**src/rtl/mux_scan_pkg.sv**
```systemverilog
// Shared definitions for the 4:1 mux scan controller: FSM state encoding,
// channel count and the width of the dwell counter.
package mux_scan_pkg;

  typedef enum logic [1:0] {
    IDLE = 2'd0,
    SCAN = 2'd1,
    DONE = 2'd2
  } state_e;

  localparam int NCH   = 4;  // channels behind the downstream 4:1 mux
  localparam int CH_W  = 2;  // width of the channel index {s0,s1}
  localparam int CNT_W = 4;  // dwell counter width, enough for DWELL up to 15

endpackage

```
**src/rtl/dwell_timer.sv**
```systemverilog
// Dwell counter for the scan controller. Counts cycles while enabled and
// flags expire on the last dwell cycle of a channel, then wraps to zero so
// the next channel starts a fresh dwell.
module dwell_timer
  import mux_scan_pkg::*;
#(
  parameter int DWELL = 3
) (
  input  logic clk,
  input  logic rst_n,
  input  logic clear,
  input  logic enable,
  output logic expire
);

  localparam logic [CNT_W-1:0] LAST = CNT_W'(DWELL - 1);

  logic [CNT_W-1:0] cnt_q, cnt_d;

  assign expire = (cnt_q == LAST);

  // Next count: clear wins, otherwise advance and wrap on expire.
  always_comb begin
    cnt_d = cnt_q;
    if (clear) begin
      cnt_d = '0;
    end else if (enable) begin
      cnt_d = expire ? '0 : cnt_q + 1'b1;
    end
  end

  // Count register with synchronous active-low reset.
  always_ff @(posedge clk) begin
    if (!rst_n) cnt_q <= '0;
    else        cnt_q <= cnt_d;
  end

endmodule

```
**src/rtl/mux_scan_ctrl.sv**
```systemverilog
// Scan controller for a downstream 4:1 gate mux. On start it walks the
// select lines {s0,s1} through channels 0..3, holds each for DWELL cycles,
// and captures the settled mux output y on the last dwell cycle of each
// channel. The four captured bits are published on sample together with a
// one-cycle done pulse.
// Optional build macro MUX_SCAN_CONT_EN: when defined, a start seen during
// the DONE cycle launches the next scan immediately (back-to-back scans).
module mux_scan_ctrl
  import mux_scan_pkg::*;
#(
  parameter int DWELL = 3
) (
  input  logic       clk,
  input  logic       rst_n,
  input  logic       start,
  input  logic       y,
  output logic       s0,
  output logic       s1,
  output logic       busy,
  output logic       done,
  output logic [3:0] sample
);

  if (DWELL < 1 || DWELL > 15) begin : g_bad_dwell
    $error("mux_scan_ctrl: DWELL must be in 1..15");
  end

  localparam logic [CH_W-1:0] LAST_CH = CH_W'(NCH - 1);

  state_e             state_q, state_d;
  logic [CH_W-1:0]    ch_q, ch_d;
  logic [NCH-2:0]     shadow_q, shadow_d;
  logic [NCH-1:0]     sample_q, sample_d;
  logic [CH_W-1:0]    sel;
  logic               tmr_clear, tmr_en, expire;

  dwell_timer #(.DWELL(DWELL)) u_dwell (
    .clk    (clk),
    .rst_n  (rst_n),
    .clear  (tmr_clear),
    .enable (tmr_en),
    .expire (expire)
  );

  // Next-state, capture and output decode for the IDLE/SCAN/DONE sequence.
  always_comb begin
    state_d   = state_q;
    ch_d      = ch_q;
    shadow_d  = shadow_q;
    sample_d  = sample_q;
    sel       = '0;
    busy      = 1'b0;
    done      = 1'b0;
    tmr_clear = 1'b0;
    tmr_en    = 1'b0;
    case (state_q)
      IDLE: begin
        tmr_clear = 1'b1;
        ch_d      = '0;
        if (start) state_d = SCAN;
      end
      SCAN: begin
        busy   = 1'b1;
        sel    = ch_q;
        tmr_en = 1'b1;
        if (expire) begin
          ch_d = ch_q + 2'd1;
          if (ch_q == LAST_CH) begin
            // Last channel goes straight to sample, no shadow slot needed.
            sample_d = {y, shadow_q};
            state_d  = DONE;
          end else begin
            for (int k = 0; k < NCH - 1; k++) begin
              if (ch_q == k[CH_W-1:0]) shadow_d[k] = y;
            end
          end
        end
      end
      DONE: begin
        done      = 1'b1;
        tmr_clear = 1'b1;
        ch_d      = '0;
`ifdef MUX_SCAN_CONT_EN
        state_d = start ? SCAN : IDLE;
`else
        state_d = IDLE;
`endif
      end
      default: begin
        state_d = IDLE;
      end
    endcase
  end

  // State, channel, shadow and published sample registers.
  always_ff @(posedge clk) begin
    if (!rst_n) begin
      state_q  <= IDLE;
      ch_q     <= '0;
      shadow_q <= '0;
      sample_q <= '0;
    end else begin
      state_q  <= state_d;
      ch_q     <= ch_d;
      shadow_q <= shadow_d;
      sample_q <= sample_d;
    end
  end

  assign s0     = sel[1];
  assign s1     = sel[0];
  assign sample = sample_q;

endmodule

```
**config.mk**
```make
export PLATFORM = asap7
export DESIGN_NAME = mux_scan_ctrl
export DESIGN_NICKNAME = d
export VERILOG_FILES = /design/src/rtl/mux_scan_pkg.sv /design/src/rtl/dwell_timer.sv /design/src/rtl/mux_scan_ctrl.sv
export SDC_FILE = /design/constraint.sdc
export NUM_CORES = 1
export LEC_CHECK = 0
export ABC_AREA = 1
export BUFFER_PORTS_ARGS = -buffer_cell BUFx2_ASAP7_75t_R
export CAP_MARGIN = 20
export CORE_MARGIN = 1
export CORE_UTILIZATION = 51
export CORNER = BC
export DETAILED_ROUTE_END_ITERATION = 16
export PLACE_DENSITY_LB_ADDON = 0.12
export SLEW_MARGIN = 30
export SYNTH_ARGS = -nofsm -noshare
export SYNTH_HDL_FRONTEND = slang
export SYNTH_SLANG_ARGS = --single-unit
export TNS_END_PERCENT = 50
```
**constraint.sdc**
```tcl
# times in ps, capacitances in fF
create_clock -name clk -period 160 [get_ports clk]
set_clock_uncertainty 20 [all_clocks]
set_input_delay 32 -clock clk [delete_from_list [all_inputs] [get_ports clk]]
set_output_delay 32 -clock clk [all_outputs]
set_load 2 [all_outputs]
```
**asap7_excerpts/config.mk**
```make
# Some lines of asap7/config.mk
# A value set with ?= is a default, which the design's own settings replace.
export DONT_USE_CELLS          = *x1p*_ASAP7* *xp*_ASAP7*
export DONT_USE_CELLS          += SDF* ICG*
export IO_PLACER_H             ?= M4
export IO_PLACER_V             ?= M5
export MIN_ROUTING_LAYER       ?= M2
export MIN_CLK_ROUTING_LAYER   ?= M4
export MAX_ROUTING_LAYER       ?= M7
```
**asap7_excerpts/tech.lef**
```lef
# Some lines of asap7/lef/asap7_tech_1x_201209.lef
LAYER M2
  TYPE ROUTING ;
  DIRECTION HORIZONTAL ;
  WIDTH 0.018 ;
  PITCH 0.045 0.036 ;
END M2
LAYER M3
  TYPE ROUTING ;
  DIRECTION VERTICAL ;
  PITCH 0.036 ;
  WIDTH 0.018 ;
END M3
LAYER M4
  TYPE ROUTING ;
  DIRECTION HORIZONTAL ;
  PITCH 0.048 ;
  WIDTH 0.024 ;
END M4
LAYER M5
  TYPE ROUTING ;
  DIRECTION VERTICAL ;
  PITCH 0.048 ;
  WIDTH 0.024 ;
END M5
LAYER M6
  TYPE ROUTING ;
  DIRECTION HORIZONTAL ;
  PITCH 0.064 ;
  WIDTH 0.032 ;
END M6
LAYER M7
  TYPE ROUTING ;
  DIRECTION VERTICAL ;
  PITCH 0.064 ;
  WIDTH 0.032 ;
  TYPE ROUTING ;
  DIRECTION VERTICAL ;
END M7
# Some lines of asap7/lef/asap7sc7p5t_28_R_1x_220121a.lef
SITE asap7sc7p5t
  CLASS CORE ;
  SIZE 0.054 BY 0.270 ;
END asap7sc7p5t
```
**asap7_excerpts/setRC.tcl**
```tcl
# Some lines of asap7/setRC.tcl
# Resistance in kohm and capacitance in fF, per um of wire. Final timing uses extracted values instead.
set_layer_rc -layer M2 -resistance 4.62311E-02 -capacitance 1.84542E-01
set_layer_rc -layer M3 -resistance 3.63251E-02 -capacitance 1.53955E-01
set_layer_rc -layer M4 -resistance 2.03083E-02 -capacitance 1.89434E-01
set_layer_rc -layer M5 -resistance 1.93005E-02 -capacitance 1.71593E-01
set_layer_rc -layer M6 -resistance 1.18619E-02 -capacitance 1.76146E-01
set_layer_rc -layer M7 -resistance 1.25311E-02 -capacitance 1.47030E-01
set_wire_rc -signal -resistance 3.23151E-02 -capacitance 1.73323E-01
set_wire_rc -clock -resistance 5.13971E-02 -capacitance 1.44549E-01
```
**asap7_excerpts/cells.lib**
```liberty
/* Parts of the Liberty data used for synthesis and timing (excerpt, values as in the source).
   Cells: for some kinds of gate, the type with the most total area after synthesis (run 1). Some
   cells of the worst setup path after synthesis (run 1) are included. Some of that path's arcs have
   their delay table, with only the index points near the path's slews and loads. Of an arc's
   conditions, only those that set its delay on the path are kept. Units and nominal conditions, the
   same in each file, are given once. Everything else is left out. */
/* asap7/lib/NLDM/asap7sc7p5t_AO_RVT_FF_nldm_211120.lib.gz */
library (asap7sc7p5t_AO_RVT_FF_nldm_211120) {
  delay_model : table_lookup;
  capacitive_load_unit (1,ff);
  leakage_power_unit : "1pW";
  time_unit : "1ps";
  voltage_unit : "1V";
  nom_temperature : 0;
  nom_voltage : 0.77;
  operating_conditions (PVT_0P77V_0C) {
    process : 1;
    temperature : 0;
    voltage : 0.77;
  }
  lu_table_template (delay_template_7x7_x1) {
    variable_1 : input_net_transition;
    variable_2 : total_output_net_capacitance;
  }
  cell (AOI21x1_ASAP7_75t_R) {
    area : 0.11664;
    leakage_power () {
      value : 80.7926;
    }
    pin (Y) {
      direction : output;
      function : "(!A1 * !B) + (!A2 * !B)";
      timing () {
        related_pin : "A2";
        timing_sense : negative_unate;
        timing_type : combinational;
        cell_rise (delay_template_7x7_x1) {
          index_1 ("5, 10, 20");
          index_2 ("0.36, 0.72, 1.44");
          values ( \
            "6.61904, 7.57595, 9.43794", \
            "7.76555, 8.77546, 10.6628", \
            "9.39493, 10.5845, 12.7651" \
          );
        }
      }
    }
    pin (A1) {
      direction : input;
      capacitance : 1.23979;
    }
    pin (A2) {
      direction : input;
      capacitance : 1.08977;
    }
    pin (B) {
      direction : input;
      capacitance : 1.24162;
    }
  }
}
/* asap7/lib/NLDM/asap7sc7p5t_INVBUF_RVT_FF_nldm_220122.lib.gz */
library (asap7sc7p5t_INVBUF_RVT_FF_nldm_211120) {
  lu_table_template (delay_template_7x7_x1) {
    variable_1 : input_net_transition;
    variable_2 : total_output_net_capacitance;
  }
  cell (INVx3_ASAP7_75t_R) {
    area : 0.0729;
    pin (Y) {
      direction : output;
      function : "!A";
      timing () {
        related_pin : "A";
        timing_sense : negative_unate;
        timing_type : combinational;
        cell_rise (delay_template_7x7_x1) {
          index_1 ("20, 40");
          index_2 ("5.76, 11.52");
          values ( \
            "13.0249, 18.538", \
            "17.4437, 24.6843" \
          );
        }
      }
    }
    pin (A) {
      direction : input;
      capacitance : 1.95945;
    }
  }
}
/* asap7/lib/NLDM/asap7sc7p5t_OA_RVT_FF_nldm_211120.lib.gz */
library (asap7sc7p5t_OA_RVT_FF_nldm_211120) {
  lu_table_template (delay_template_7x7_x1) {
    variable_1 : input_net_transition;
    variable_2 : total_output_net_capacitance;
  }
  cell (OAI21x1_ASAP7_75t_R) {
    area : 0.11664;
    leakage_power () {
      value : 91.5746;
    }
    pin (Y) {
      direction : output;
      function : "(!A1 * !A2) + (!B)";
      timing () {
        related_pin : "B";
        timing_sense : negative_unate;
        timing_type : combinational;
        when : "(!A1 * A2)";
        cell_fall (delay_template_7x7_x1) {
          index_1 ("10, 20, 40");
          index_2 ("0.72, 1.44");
          values ( \
            "7.78411, 9.36725", \
            "9.66994, 11.7389", \
            "12.1052, 14.8063" \
          );
        }
      }
    }
    pin (A1) {
      direction : input;
      capacitance : 1.23921;
    }
    pin (A2) {
      direction : input;
      capacitance : 1.07892;
    }
    pin (B) {
      direction : input;
      capacitance : 1.37889;
    }
  }
}
/* asap7/lib/NLDM/asap7sc7p5t_SIMPLE_RVT_FF_nldm_211120.lib.gz */
library (asap7sc7p5t_SIMPLE_RVT_FF_nldm_250407) {
  lu_table_template (delay_template_7x7) {
    variable_1 : input_net_transition;
    variable_2 : total_output_net_capacitance;
  }
  cell (NAND2x1_ASAP7_75t_R) {
    area : 0.08748;
    pin (Y) {
      direction : output;
      function : "(!A) + (!B)";
      timing () {
        related_pin : "B";
        timing_sense : negative_unate;
        timing_type : combinational;
        cell_fall (delay_template_7x7) {
          index_1 ("5, 10, 20");
          index_2 ("1.44, 2.88");
          values ( \
            "6.60964, 9.56679", \
            "8.04685, 11.0664", \
            "9.95867, 13.8238" \
          );
        }
      }
    }
    pin (A) {
      direction : input;
      capacitance : 1.07898;
    }
    pin (B) {
      direction : input;
      capacitance : 1.08055;
    }
  }
  cell (NOR2x2_ASAP7_75t_R) {
    area : 0.1458;
    pin (Y) {
      direction : output;
      function : "(!A * !B)";
      timing () {
        related_pin : "A";
        timing_sense : negative_unate;
        timing_type : combinational;
        cell_fall (delay_template_7x7) {
          index_1 ("40, 80");
          index_2 ("2.88, 5.76, 11.52");
          values ( \
            "16.8085, 21.8272, 29.9906", \
            "21.8517, 28.4557, 39.1611" \
          );
        }
      }
    }
    pin (A) {
      direction : input;
      capacitance : 2.10831;
    }
    pin (B) {
      direction : input;
      capacitance : 2.22658;
    }
  }
}
/* asap7/lib/NLDM/asap7sc7p5t_SEQ_RVT_FF_nldm_220123.lib */
library (asap7sc7p5t_SEQ_RVT_FF_nldm_220123) {
  lu_table_template (delay_template_7x7) {
    variable_1 : input_net_transition;
    variable_2 : total_output_net_capacitance;
  }
  cell (DFFHQNx1_ASAP7_75t_R) {
    area : 0.2916;
    leakage_power () {
      value : 150.698;
    }
    pin (QN) {
      direction : output;
      function : "IQN";
      timing () {
        related_pin : "CLK";
        timing_sense : non_unate;
        timing_type : rising_edge;
        cell_rise (delay_template_7x7) {
          index_1 ("5, 10");
          index_2 ("2.88, 5.76");
          values ( \
            "42.5329, 51.6495", \
            "44.0722, 53.2093" \
          );
        }
      }
    }
    pin (CLK) {
      direction : input;
      capacitance : 0.52201;
    }
    pin (D) {
      direction : input;
      capacitance : 0.62135;
    }
    ff (IQN,IQNN) {
      clocked_on : "CLK";
      next_state : "!D";
    }
  }
}
```
; After elaboration in Yosys (flattened, before gate mapping)
; Index checks and enable logic that the tools add are counted.
[word_totals]
reg_bits = 15
out_inout_bits = 8
elab_cells = 42
inputBits = 4
[op_classes]
eq_ne = 9
reduce_logical = 11
n_mux = 11
add_sub_neg = 2
n_bitwise = 2
[ops]
columns = op, n
row1 = 4-bit AND reduction, 3
row2 = 2-bit two-way mux, 5
row3 = 2-bit case mux with 2 select lines, 2
row4 = "2-bit == test, second input constant", 3
row5 = 3-bit AND reduction, 2
row6 = "4-bit by 1-bit adder with 4-bit output, second input constant", 1
row7 = "2-bit by 1-bit == test with 1-bit output, second input constant", 2
row8 = "4-bit by 2-bit == test with 1-bit output, second input constant", 1
row9 = 2-bit zero test, 2
row10 = 4-bit two-way mux, 1
row11 = "2-bit inequality test, second input constant", 2
row12 = 2-bit OR reduction, 2
row13 = 1-bit two-way mux, 3
row14 = "2-bit by 1-bit adder with 2-bit output, second input constant", 1
row15 = "2-bit by 1-bit inequality test with 1-bit output, second input constant", 1
row16 = 1-bit NOT, 2
row17 = 2-bit AND reduction, 1
row18 = 2-bit nonzero test, 1

; Logic depth before layout (Yosys ltp)
; Gate-level depths: netlist (run 1).
[depth]
word_depth = 4
ltp_mapped = 7
mapped_depth_nobuf = 7

; Modules after synthesis
; From an unflattened synthesis (run 1), not the netlist that was laid out.
[unflattened]
cells_unflattened = 107
hier_area_um2 = 14.084
[by_module_without_submodules]
columns = module, area_each_um2, cells_per_inst, instances, seq_area_each_um2
row1 = mux_scan_ctrl, 10.541, 80, 1, 3.208
row2 = dwell_timer, 3.543, 27, 1, 1.166

; Worst setup path before layout (run 1)
; No wires, ideal clock.
[synth_timing]
path_type = reg2reg
from = register ch_q[1]
to = register ch_q[1]
arrival_ps = 131.7
synth_period_minus_slack_ps = 165.7
path_stages_with_launch = 7
path_buffers = 0
t_required_ps = 125.9
setup_slack_ps = -5.7
setup_time_ps = 14.1
cell_sequence = DFFHQNx1 > NOR2x2 > INVx3 > NAND2x1 > NOR2x1 > OAI21x1 > AOI21x1
[synth_between]
elab_chain_len = 3
[synth_rtl]
columns = element, line
row1 = start: declaration, mux_scan_ctrl.sv:31  ; logic [CH_W-1:0] ch_q, ch_d;
row2 = start signal: assignment, mux_scan_ctrl.sv:104  ; ch_q <= ch_d;
row3 = 2-bit by 1-bit adder with 2-bit output, mux_scan_ctrl.sv:67  ; ch_d = ch_q + 2'd1;
row4 = 2-bit two-way mux, mux_scan_ctrl.sv:66  ; if (expire) begin
row5 = 2-bit case mux with 2 select lines, mux_scan_ctrl.sv:56  ; case (state_q)
; No other way between the ends. The select of a mux whose other input is x is not followed.
; A chain may end at the register's enable or synchronous reset.

; Worst setup path in the final report (run 1)
[layout_timing]
from = register state_q[1]
to = output s1
[layout_between]
elab_chain_len = 2
[layout_rtl]
columns = element, line
row1 = start: declaration, mux_scan_ctrl.sv:30  ; state_e state_q, state_d;
row2 = start signal: assignment, mux_scan_ctrl.sv:103  ; state_q <= state_d;
row3 = 2-bit by 1-bit == test with 1-bit output, mux_scan_ctrl.sv:56
row4 = 2-bit two-way mux, mux_scan_ctrl.sv:56
row5 = end: declaration, mux_scan_ctrl.sv:18  ; output logic s1,
; No other way between the ends.

; Cells and area after synthesis (run 1), for the excerpt's cell types
[synth_cells_by_type]
columns = cell_type, n, total_area_um2
row1 = DFFHQNx1, 15, 4.374
row2 = AOI21x1, 12, 1.400
row3 = OAI21x1, 10, 1.166
row4 = NAND2x1, 8, 0.700
row5 = NOR2x2, 3, 0.437
row6 = INVx3, 3, 0.219
row7 = other types (13), 56, 5.322
row8 = total, 107, 13.618

; Cell delays on the worst setup path before layout (run 1)
; No wires, ideal clock.
[synth_path_start]
path_type = reg2reg
launch_clock_arrival_ps = 0.0
[synth_path_arcs]
columns = cell_type, arc, edges, input_slew_ps, load_fF, arc_delay_ps, out_arrival_ps
row1 = DFFHQNx1, CLK->QN, rise->rise, 0.0, 5.42, 49.0, 49.0
row2 = NOR2x2, A->Y, rise->fall, 40.1, 7.73, 24.6, 73.6
row3 = INVx3, A->Y, fall->rise, 29.9, 6.04, 15.5, 89.2
row4 = NAND2x1, B->Y, rise->fall, 19.2, 2.34, 12.2, 101.4
row5 = NOR2x1, B->Y, fall->rise, 18.0, 1.38, 11.2, 112.5
row6 = OAI21x1, B->Y, rise->fall, 14.4, 1.09, 9.5, 122.1
row7 = AOI21x1, A2->Y, fall->rise, 16.3, 0.62, 9.6, 131.7
[synth_capture]
arrival_ps = 131.7
t_required_ps = 125.9
setup_slack_ps = -5.7

==> results of run 1 <==
-- through the flow --
step,setup TNS [ps],cell area [sq um]
floorplan,-16.78,13.63
global placement,-22.83,16.96
detailed placement,-55.71,16.96
CTS,-128.2,18.81
global route,-231.5,19.65
finish,-173.2,19.65
-- synthesized netlist by cell type (all sizes together) --
| library cell | n | area share, % |
|---|---|---|
| AND3 | 4 | 2.6 |
| NOR2 | 15 | 11 |
| NAND3 | 7 | 8.2 |
| AO21 | 4 | 2.6 |
| AOI21 | 12 | 10 |
| AND2 | 1 | 0.64 |
| OAI21 | 10 | 8.6 |
| NOR3 | 2 | 2.4 |
| BUF | 5 | 4.0 |
| NAND2 | 12 | 9.4 |
| DFFHQN | 15 | 32 |
| AOI211 | 1 | 1.3 |
| INV | 19 | 7.1 |
-- per-layer routing --
metal | vias up | global-route usage [%]
M7 | - | 0
M6 | 0 | 0
M5 | 0 | 1.691
M4 | 9 | 2.895
M3 | 41 | 12.89
M2 | 557 | 14.29
M1 | 413 | -
-- power by group through the flow --
stage	Sequential [uW]	Combinational, uW	Clock (uW)
floorplan	149	28.9	0
detailed placement	150	41.4	0
finish	145	58.2	164
global route	145	60.0	168
CTS	145	51.0	164
global placement	150	41.1	0
-- area by class of cell --
type / instances / area share, %
Inverter: 19 / 4.970
Tap cell: 36 / 5.341
Clock buffer: 4 / 3.338
Sequential cell: 15 / 22.48
Timing Repair Buffer: 41 / 20.62
Multi-Input combinational cell: 68 / 43.25
-- worst reg2reg max path: cells and delay by family, from the launching register on --
family	cells	stage delay [ps]
flip-flops	1	51
AO/OA/AOI/OAI	1	13
buffers and inverters	3	40
AND/OR/NAND/NOR	3	39
-- sequential cells by signal, indices dropped and copies added, names as in the netlist --
register	cells
u_dwell.cnt_q	4
sample	4
state_q	2
shadow_q	3
ch_q	2
-- repair_timing --
| action | CTS | global route |
|---|---|---|
| endpoints found under the hold margin | 5 | 0 |
| pin swaps | 3 | 12 |
| cloned | 0 | 0 |
| resized for setup | 18 | 11 |
| hold buffers | 1 | 0 |
| setup buffers | 6 | 5 |
| setup endpoints to repair | 13 | 17 |
-- layout by cell type, fill, tap and decap left out, drive strengths merged --
master and n:
OAI21 10, AOI21 12, NAND3 7, BUF 45, AOI211 1, NOR2 15, INV 19, NAND2 12
NOR3 2, DFFHQN 15, AND3 4, AO21 4, AND2 1
-- final timing paths --
check                     startpoint                             to  slack, ps  depth (start not counted)
min reg2reg   sample[1]$_SDFFE_PN0P_         sample[1]$_SDFFE_PN0P_         25                          3
max reg2reg  state_q[1]$_SDFFE_PN0P_  u_dwell.cnt_q[1]$_SDFFE_PP0P_        -10                          7
max          state_q[1]$_SDFFE_PN0P_                             s1        -32                          5
min                            start        state_q[0]$_SDFFE_PN0P_          2                          4
-- kinds of logic (layout without fill, tap and decap cells) --
kind of cell,after synthesis,in the layout,synth area share [%]
simple gates,41,41,34.15
buf+inv,24,64,11.03
flops,15,15,32.12
compound gates,27,27,22.70
==> flow_metrics.tcl, run 1 <==
set metrics [dict create \
    status "finished with violations" \
    violations "negative setup slack" \
    io-pin-count 12 \
    pre_cts_slack_ps -10.74 \
    via_count 1020 \
    initialDrtViolationCount 8 \
    drc 0 \
    post_drt_wl_per_cell_microns 1.399 \
    regArea_sq_um 4.418 \
    clockBufferDepth 2 \
    setup_viol 14 \
    post-route-min-period_ps 191.8 \
    worstPathRequired_ps 108 \
    dp_hpwl_microns 192.9 \
    slew_viol_final 0 \
    yosysWarnings 1 \
    portBuffers 11 \
    power.share.switching_pct 23.94 \
    p_seq_share_pct 39.5 \
    numClockSinks 15 \
    start_util_pct 54.62 \
    grt_use_total_pct 6.509 \
    syn-cell-area_sq_um 13.62 \
    grt_max_degree 11 \
    drt_first_pass_iters 2 \
    fillers 119 \
    drive_above_1_share_pct 47.62 \
    hold_viol 0 \
    fin_ws_ps -31.78 \
    num_antenna_cells 0 \
    intPower_uw 279.2 \
    syn_nets 111 \
    crit_path_top_delay_cell "DFFHQNx2" \
    ys_types 19 \
    ys_ff_latch 15 \
    syn_inst 107 \
    m4_length_microns 21 \
    path_buf_inv 3 \
    grt_pass1_vias 950 \
    syn_area_per_cell_sq_um 0.1273 \
    core.rowCount 18 \
    htreeDepth 1 \
    die_x_microns 7.167 \
    instances_no_fill 183 \
    clock.fmax_mhz 5214 \
    placedCellCount 170 \
    net-switching-power_uw 87.89 \
    p_leak_uw 0.01404 \
    synth_seq_area_share_pct 32.12 \
    wl_m3_microns 129 \
    endpoint_kind "output port" \
    die_area_sq_um 51.37 \
    final_antenna_net_count 0 \
    finalWirelength_microns 256 \
    powerDensity_nw_per_um2 18680 \
    m2_length_microns 99 \
    die_y_microns 7.167 \
    p_total_uw 367.1 \
    coreArea_sq_um 24.93 \
    relSlewSlack_pct 87.49 \
    grt_overflow_total 0 \
    clkPwrFrac_pct 44.7 \
    critical_path.cell_chain "INVx3, NOR2x2, NAND2x2, INVx1, BUFx3" \
    fin_crit_sh_pct 119.9 \
    cp.arrival_ps 140 \
    drv_cap 0 \
    worst-slew-pin-transition_ps 40.04 \
    syn2layout_area_growth_pct 44.32 \
    cts_root_buffer "BUFx2" \
    ir_worst_vdd_uv 17900 \
    worstSkewPairLatency_ps 35 \
    power.share.combinational_pct 15.9 \
    cpPeakStageDelay_ps 51 \
    min_path_type "input port to flop" \
    rsz0062_at_grt "true" \
    multi_input_area_sq_um 8.500 \
    holdWs_ps 1.784 \
    grt_pass1_wl_microns 414 \
    cts_tree "built" \
    path_clk_slew_ps 26 \
    critPathKind "flop to output port" \
    gp_congestion 0.4691 \
    numCtsBuffers 3 \
    critPathTopFamily "flip-flops" \
    vias_per_cell 5.574 \
    final_util_pct 78.83 \
    cp_max_fo 4 \
    start_kind "flop" \
    top_layer "M5" \
    final_net_count 152 \
]
Note: power is estimated with default switching activity, not from simulation.
==> run 2, diff against run 1 <==
--- a/config.mk
+++ b/config.mk
@@ -8,6 +8,7 @@
 export ABC_AREA = 1
 export BUFFER_PORTS_ARGS = -buffer_cell BUFx2_ASAP7_75t_R
 export CAP_MARGIN = 20
+export CORE_ASPECT_RATIO = 0.75
 export CORE_MARGIN = 1
 export CORE_UTILIZATION = 51
 export CORNER = BC
==> flow_metrics.tcl, run 2 (synthesis results as in run 1) <==
set metrics [dict create \
    critPathKind "flop to output port" \
    ir_worst_vdd_uv 4258 \
    drc 0 \
    grt_pass1_wl_microns 443 \
    grt_use_total_pct 7.018 \
    post-route-min-period_ps 188.0 \
    start_kind "flop" \
    cp.arrival_ps 136 \
    clockBufferDepth 2 \
    die_x_microns 7.966 \
    vias_per_cell 5.628 \
    die_y_microns 6.475 \
    final_net_count 153 \
    core.rowCount 16 \
    clock.fmax_mhz 5318 \
    grt_max_degree 10 \
    gp_congestion 0.4709 \
    portBuffers 11 \
    die_area_sq_um 51.58 \
    placedCellCount 167 \
    fin_ws_ps -28.04 \
    fin_crit_sh_pct 117.5 \
    grt_pass1_vias 939 \
    start_util_pct 53.07 \
    path_clk_slew_ps 20 \
    setup_viol 13 \
    cp-startpoint "state_q[1]$_SDFFE_PN0P_" \
    m2_length_microns 114 \
    drv_cap 0 \
    m4_length_microns 20 \
    violations "negative setup slack" \
    io-pin-count 12 \
    layout_common_cells "BUFx3 (25), INVx1 (13), AOI21x1 (12), DFFHQNx1 (12), BUFx2 (12)" \
    finalWirelength_microns 255 \
    cp_max_fo 3 \
    post_drt_wl_per_cell_microns 1.417 \
    drive_above_1_share_pct 46.62 \
    worstPathRequired_ps 108 \
    dp_hpwl_microns 187.5 \
    worstHoldStart "start" \
    wl_m3_microns 111 \
    syn2layout_area_growth_pct 39.08 \
    via_count 1013 \
    num_antenna_cells 0 \
    regToRegStartpoint "state_q[0]$_SDFFE_PN0P_" \
    numClockSinks 15 \
    numCtsBuffers 3 \
    cts_tree "built" \
    status "finished with violations" \
    hold_viol 0 \
    final_antenna_net_count 0 \
    p_total_uw 285.4 \
    relSlewSlack_pct 90.03 \
    coreArea_sq_um 25.66 \
    initialDrtViolationCount 1 \
    powerDensity_nw_per_um2 15070 \
    rsz0062_at_grt "true" \
    layout.cells.most_common "BUFx3" \
    instances_no_fill 180 \
    htreeDepth 1 \
    cts_root_buffer "BUFx2" \
    p_leak_uw 0.01317 \
    slew_viol_final 0 \
    drt_first_pass_iters 2 \
    grt_overflow_total 0 \
    worst-slew-pin-transition_ps 31.91 \
    min_path_type "input port to flop" \
    worstSkewPairLatency_ps 32 \
    endpoint_kind "output port" \
]
run 2: changes by cell type in the layout (fill, tap and decap cells not counted):
cell / delta
BUFx24: -1
BUFx3: +2
BUFx2: +1
BUFx6f: -1
NAND3x1: +2
NAND3x2: -2
run 2: cell type report:
cell class | count | area, sq um
multi-input combinational | 68 | 8.238
fill | 130 | 6.721
sequential | 15 | 4.418
timing repair buffer | 42 | 4.082
inverter | 19 | 0.9769
tap | 32 | 0.9331
clock buffer | 4 | 0.2916
run 2: per-layer routing:
layer	up-vias	GRT usage, %	part of all wire [%]
M7	-	0	0
M6	0	0	0
M5	0	1.974	3.5
M4	11	2.934	7.8
M3	38	11.43	44
M2	547	18.42	45
M1	417	-	-
run 2: path summary, 6_finish.rpt:
kind | end | slack [ps] | cells past startpoint
max | s1 | -28 | 5
min reg2reg | sample[2]$_SDFFE_PN0P_ | 24 | 3
max reg2reg | ch_q[1]$_SDFFE_PN0P_ | -8 | 7
min | state_q[0]$_SDFFE_PN0P_ | 5 | 4
run 2: repair_timing:
item / CTS / global route
setup buffers: 5 / 5
hold endpoints to repair: 2 / 0
hold buffers: 1 / 0
pin swaps: 4 / 5
gates cloned: 0 / 0
setup endpoints to repair: 11 / 17
resized for setup: 14 / 7
run 2: critical path, cell delays in order, from the launching register on:
cell and delay, ps:
DFFHQNx2 52, INVx3 9, NOR2x2 11, NAND2x2 11, INVx1 6, BUFx3 14
run 2: report_power, final:
part,total [uW],leakage (uW),switching (uW),internal (uW)
sequential,145,0.00259,2.75,143
clock,80.2,0.000174,46.8,33.4
combinational,59.8,0.0104,29.1,30.7
total,285,0.0132,78.7,207
run 2: through the flow:
step | hold WS, ps | utilization (%) | instance area [sq um] | setup TNS (ps) | setup slack [ps]
3_3_place_gp | 23.03 | 66.19 | 16.99 | -18.60 | -4.002
3_5_place_dp | 23.52 | 66.19 | 16.99 | -36.58 | -5.230
6_report | 4.548 | 73.81 | 18.94 | -167.7 | -28.04
4_1_cts | 3.455 | 71.19 | 18.27 | -226.6 | -31.77
2_1_floorplan | 12.01 | - | 13.63 | -16.78 | -2.645
5_1_grt | 4.165 | 73.81 | 18.94 | -232.1 | -32.80
==> run 3, diff against run 2 <==
==> constraint.sdc (replaced) <==
# times in ps, capacitances in fF
create_clock -name clk -period 160 [get_ports clk]
set_clock_uncertainty 20 [all_clocks]
set_input_delay 32 -clock clk [delete_from_list [all_inputs] [get_ports clk]]
set_output_delay 32 -clock clk [all_outputs]
set_load 10 [all_outputs]
==> flow_metrics.tcl, run 3 (synthesis results as in run 1) <==
set metrics [dict create \
    holdWs_ps 2.817 \
    path_clk_slew_ps 22 \
    worstPathRequired_ps 108 \
    cp.arrival_ps 138 \
    io-pin-count 12 \
    reg2regPathDepth 8 \
    grt_overflow_total 0 \
    die_y_microns 6.475 \
    clockBufferDepth 2 \
    finalWirelength_microns 233 \
    portBuffers 11 \
    htreeDepth 1 \
    ff2ff_setup_slack_ps -17 \
    critical_path.cell_chain "BUFx3, NAND2x2, NOR2x1, BUFx6f" \
    regToRegStartpoint "state_q[0]$_SDFFE_PN0P_" \
    grt_pass1_vias 921 \
    ir_worst_vdd_uv 3289 \
    cp_max_fo 2 \
    numClockSinks 15 \
    placed_cell_area_sq_um 16.90 \
    cpPeakStageDelay_ps 47 \
    path_buf_inv 2 \
    critPathTopFamily "flip-flops" \
    cts_tree "built" \
    min_path_type "input port to flop" \
    layout_common_cells "BUFx3 (26), DFFHQNx1 (14), INVx1 (12), AOI21x1 (12), NOR2x1 (11)" \
    final_net_count 152 \
    powerDensity_nw_per_um2 14790 \
    numCtsBuffers 3 \
    m4_length_microns 18 \
    via_count 974 \
    violations "negative setup slack" \
    critPathKind "flop to output port" \
    cts_root_buffer "BUFx2" \
    worst-slew-pin-transition_ps 45.27 \
    cp-startpoint "state_q[1]$_SDFFE_PN0P_" \
    instances_no_fill 179 \
    p_leak_uw 0.01390 \
    num_antenna_cells 0 \
    grt_pass1_wl_microns 395 \
    start_kind "flop" \
    dp_hpwl_microns 177.6 \
    die_area_sq_um 51.58 \
    placedCellCount 167 \
    drt_first_pass_iters 2 \
    syn2layout_area_growth_pct 43.68 \
    rsz0062_at_grt "true" \
    start_util_pct 53.07 \
    slew_viol_final 0 \
    initialDrtViolationCount 9 \
    relSlewSlack_pct 85.85 \
    final_util_pct 76.25 \
    gp_congestion 0.4660 \
    fin_crit_sh_pct 118.8 \
    r2r-end "sample[0]$_SDFFE_PN0P_" \
    hold_viol 0 \
    die_x_microns 7.966 \
    top_layer "M5" \
    core.rowCount 16 \
    setup.worst_path.end "s0" \
    worstSkewPairLatency_ps 33 \
    grt_use_total_pct 6.204 \
    wl_m3_microns 110 \
    clock.fmax_mhz 5259 \
    fin_ws_ps -30.14 \
    endpoint_kind "output port" \
    p_total_uw 289.4 \
    crit_path_top_delay_cell "DFFHQNx1" \
    path_depth 4 \
    vias_per_cell 5.441 \
    post-route-min-period_ps 190.1 \
    status "finished with violations" \
    m2_length_microns 99 \
    setup_viol 16 \
    post_drt_wl_per_cell_microns 1.302 \
    drive_above_1_share_pct 46.94 \
    coreArea_sq_um 25.66 \
    drv_cap 0 \
    drc 0 \
    grt_max_degree 9 \
    final_antenna_net_count 0 \
    final_area_sq_um 19.57 \
    layout.cells.most_common "BUFx3" \
]
-- run 3: cell types whose count changed in the layout (fill, tap and decap cells not counted), moves of 2 or more --
cell / before / now
BUFx12f: 0 / 2
DFFHQNx1: 12 / 14
BUFx2: 12 / 8
DFFHQNx2: 3 / 1
NAND3x1: 6 / 3
NAND3x2: 1 / 4
-- run 3: worst min-delay path by stage --
| stage | startpoint | cells past startpoint | to | slack [ps] |
|---|---|---|---|---|
| 6_report | start | 4 | state_q[0]$_SDFFE_PN0P_ | 3 |
| 5_1_grt | rst_n | 3 | state_q[1]$_SDFFE_PN0P_ | 3 |
| 4_1_cts | y | 3 | shadow_q[2]$_SDFFE_PN0P_ | 2 |
| 3_5_place_dp | sample[0]$_SDFFE_PN0P_ | 3 | sample[0]$_SDFFE_PN0P_ | 24 |
| 3_3_place_gp | sample[0]$_SDFFE_PN0P_ | 3 | sample[0]$_SDFFE_PN0P_ | 23 |
| 2_1_floorplan | rst_n | 1 | state_q[1]$_SDFFE_PN0P_ | 12 |
-- run 3: power by group --
| part | total [uW] | switching [uW] | leakage [uW] | internal, uW |
|---|---|---|---|---|
| sequential | 145 | 2.41 | 0.00250 | 143 |
| clock | 81.0 | 47.6 | 0.000174 | 33.4 |
| combinational | 63.4 | 31.9 | 0.0112 | 31.5 |
| total | 289 | 81.9 | 0.0139 | 207 |
-- run 3: metal layers --
layer	GRT usage [%]	vias up
M1	-	412
M2	15.89	520
M3	10.22	35
M4	3.269	7
M5	1.373	0
M6	0	0
M7	0	-
-- run 3: metrics by stage --
step	worst slack, ps	setup TNS (ps)
after CTS	-29.54	-145.7
after floorplan	-22.17	-152.6
after detailed placement	-5.698	-30.36
after global placement	-4.450	-19.29
after global routing	-33.53	-328.7
final	-30.14	-261.2
-- run 3: layout make-up --
cell class / instances / area [sq um]
multi-input combinational: 68 / 8.573
tap: 32 / 0.9331
sequential: 15 / 4.389
timing repair buffer: 41 / 4.374
fill: 122 / 6.094
clock buffer: 4 / 0.2916
inverter: 19 / 1.006
-- run 3: timing repair --
action / 4_1_cts / 5_1_grt
hold buffers: 1 / 0
setup buffers: 3 / 5
endpoints found under the hold margin: 2 / 0
endpoints found under the setup margin: 12 / 19
pin swaps: 6 / 7
gates resized for setup: 24 / 14
-- run 3: worst min-delay path: stages --
cell and delay [ps]:
BUFx2 11, AND3x1 12, AOI21x1 6, AOI21x1 6
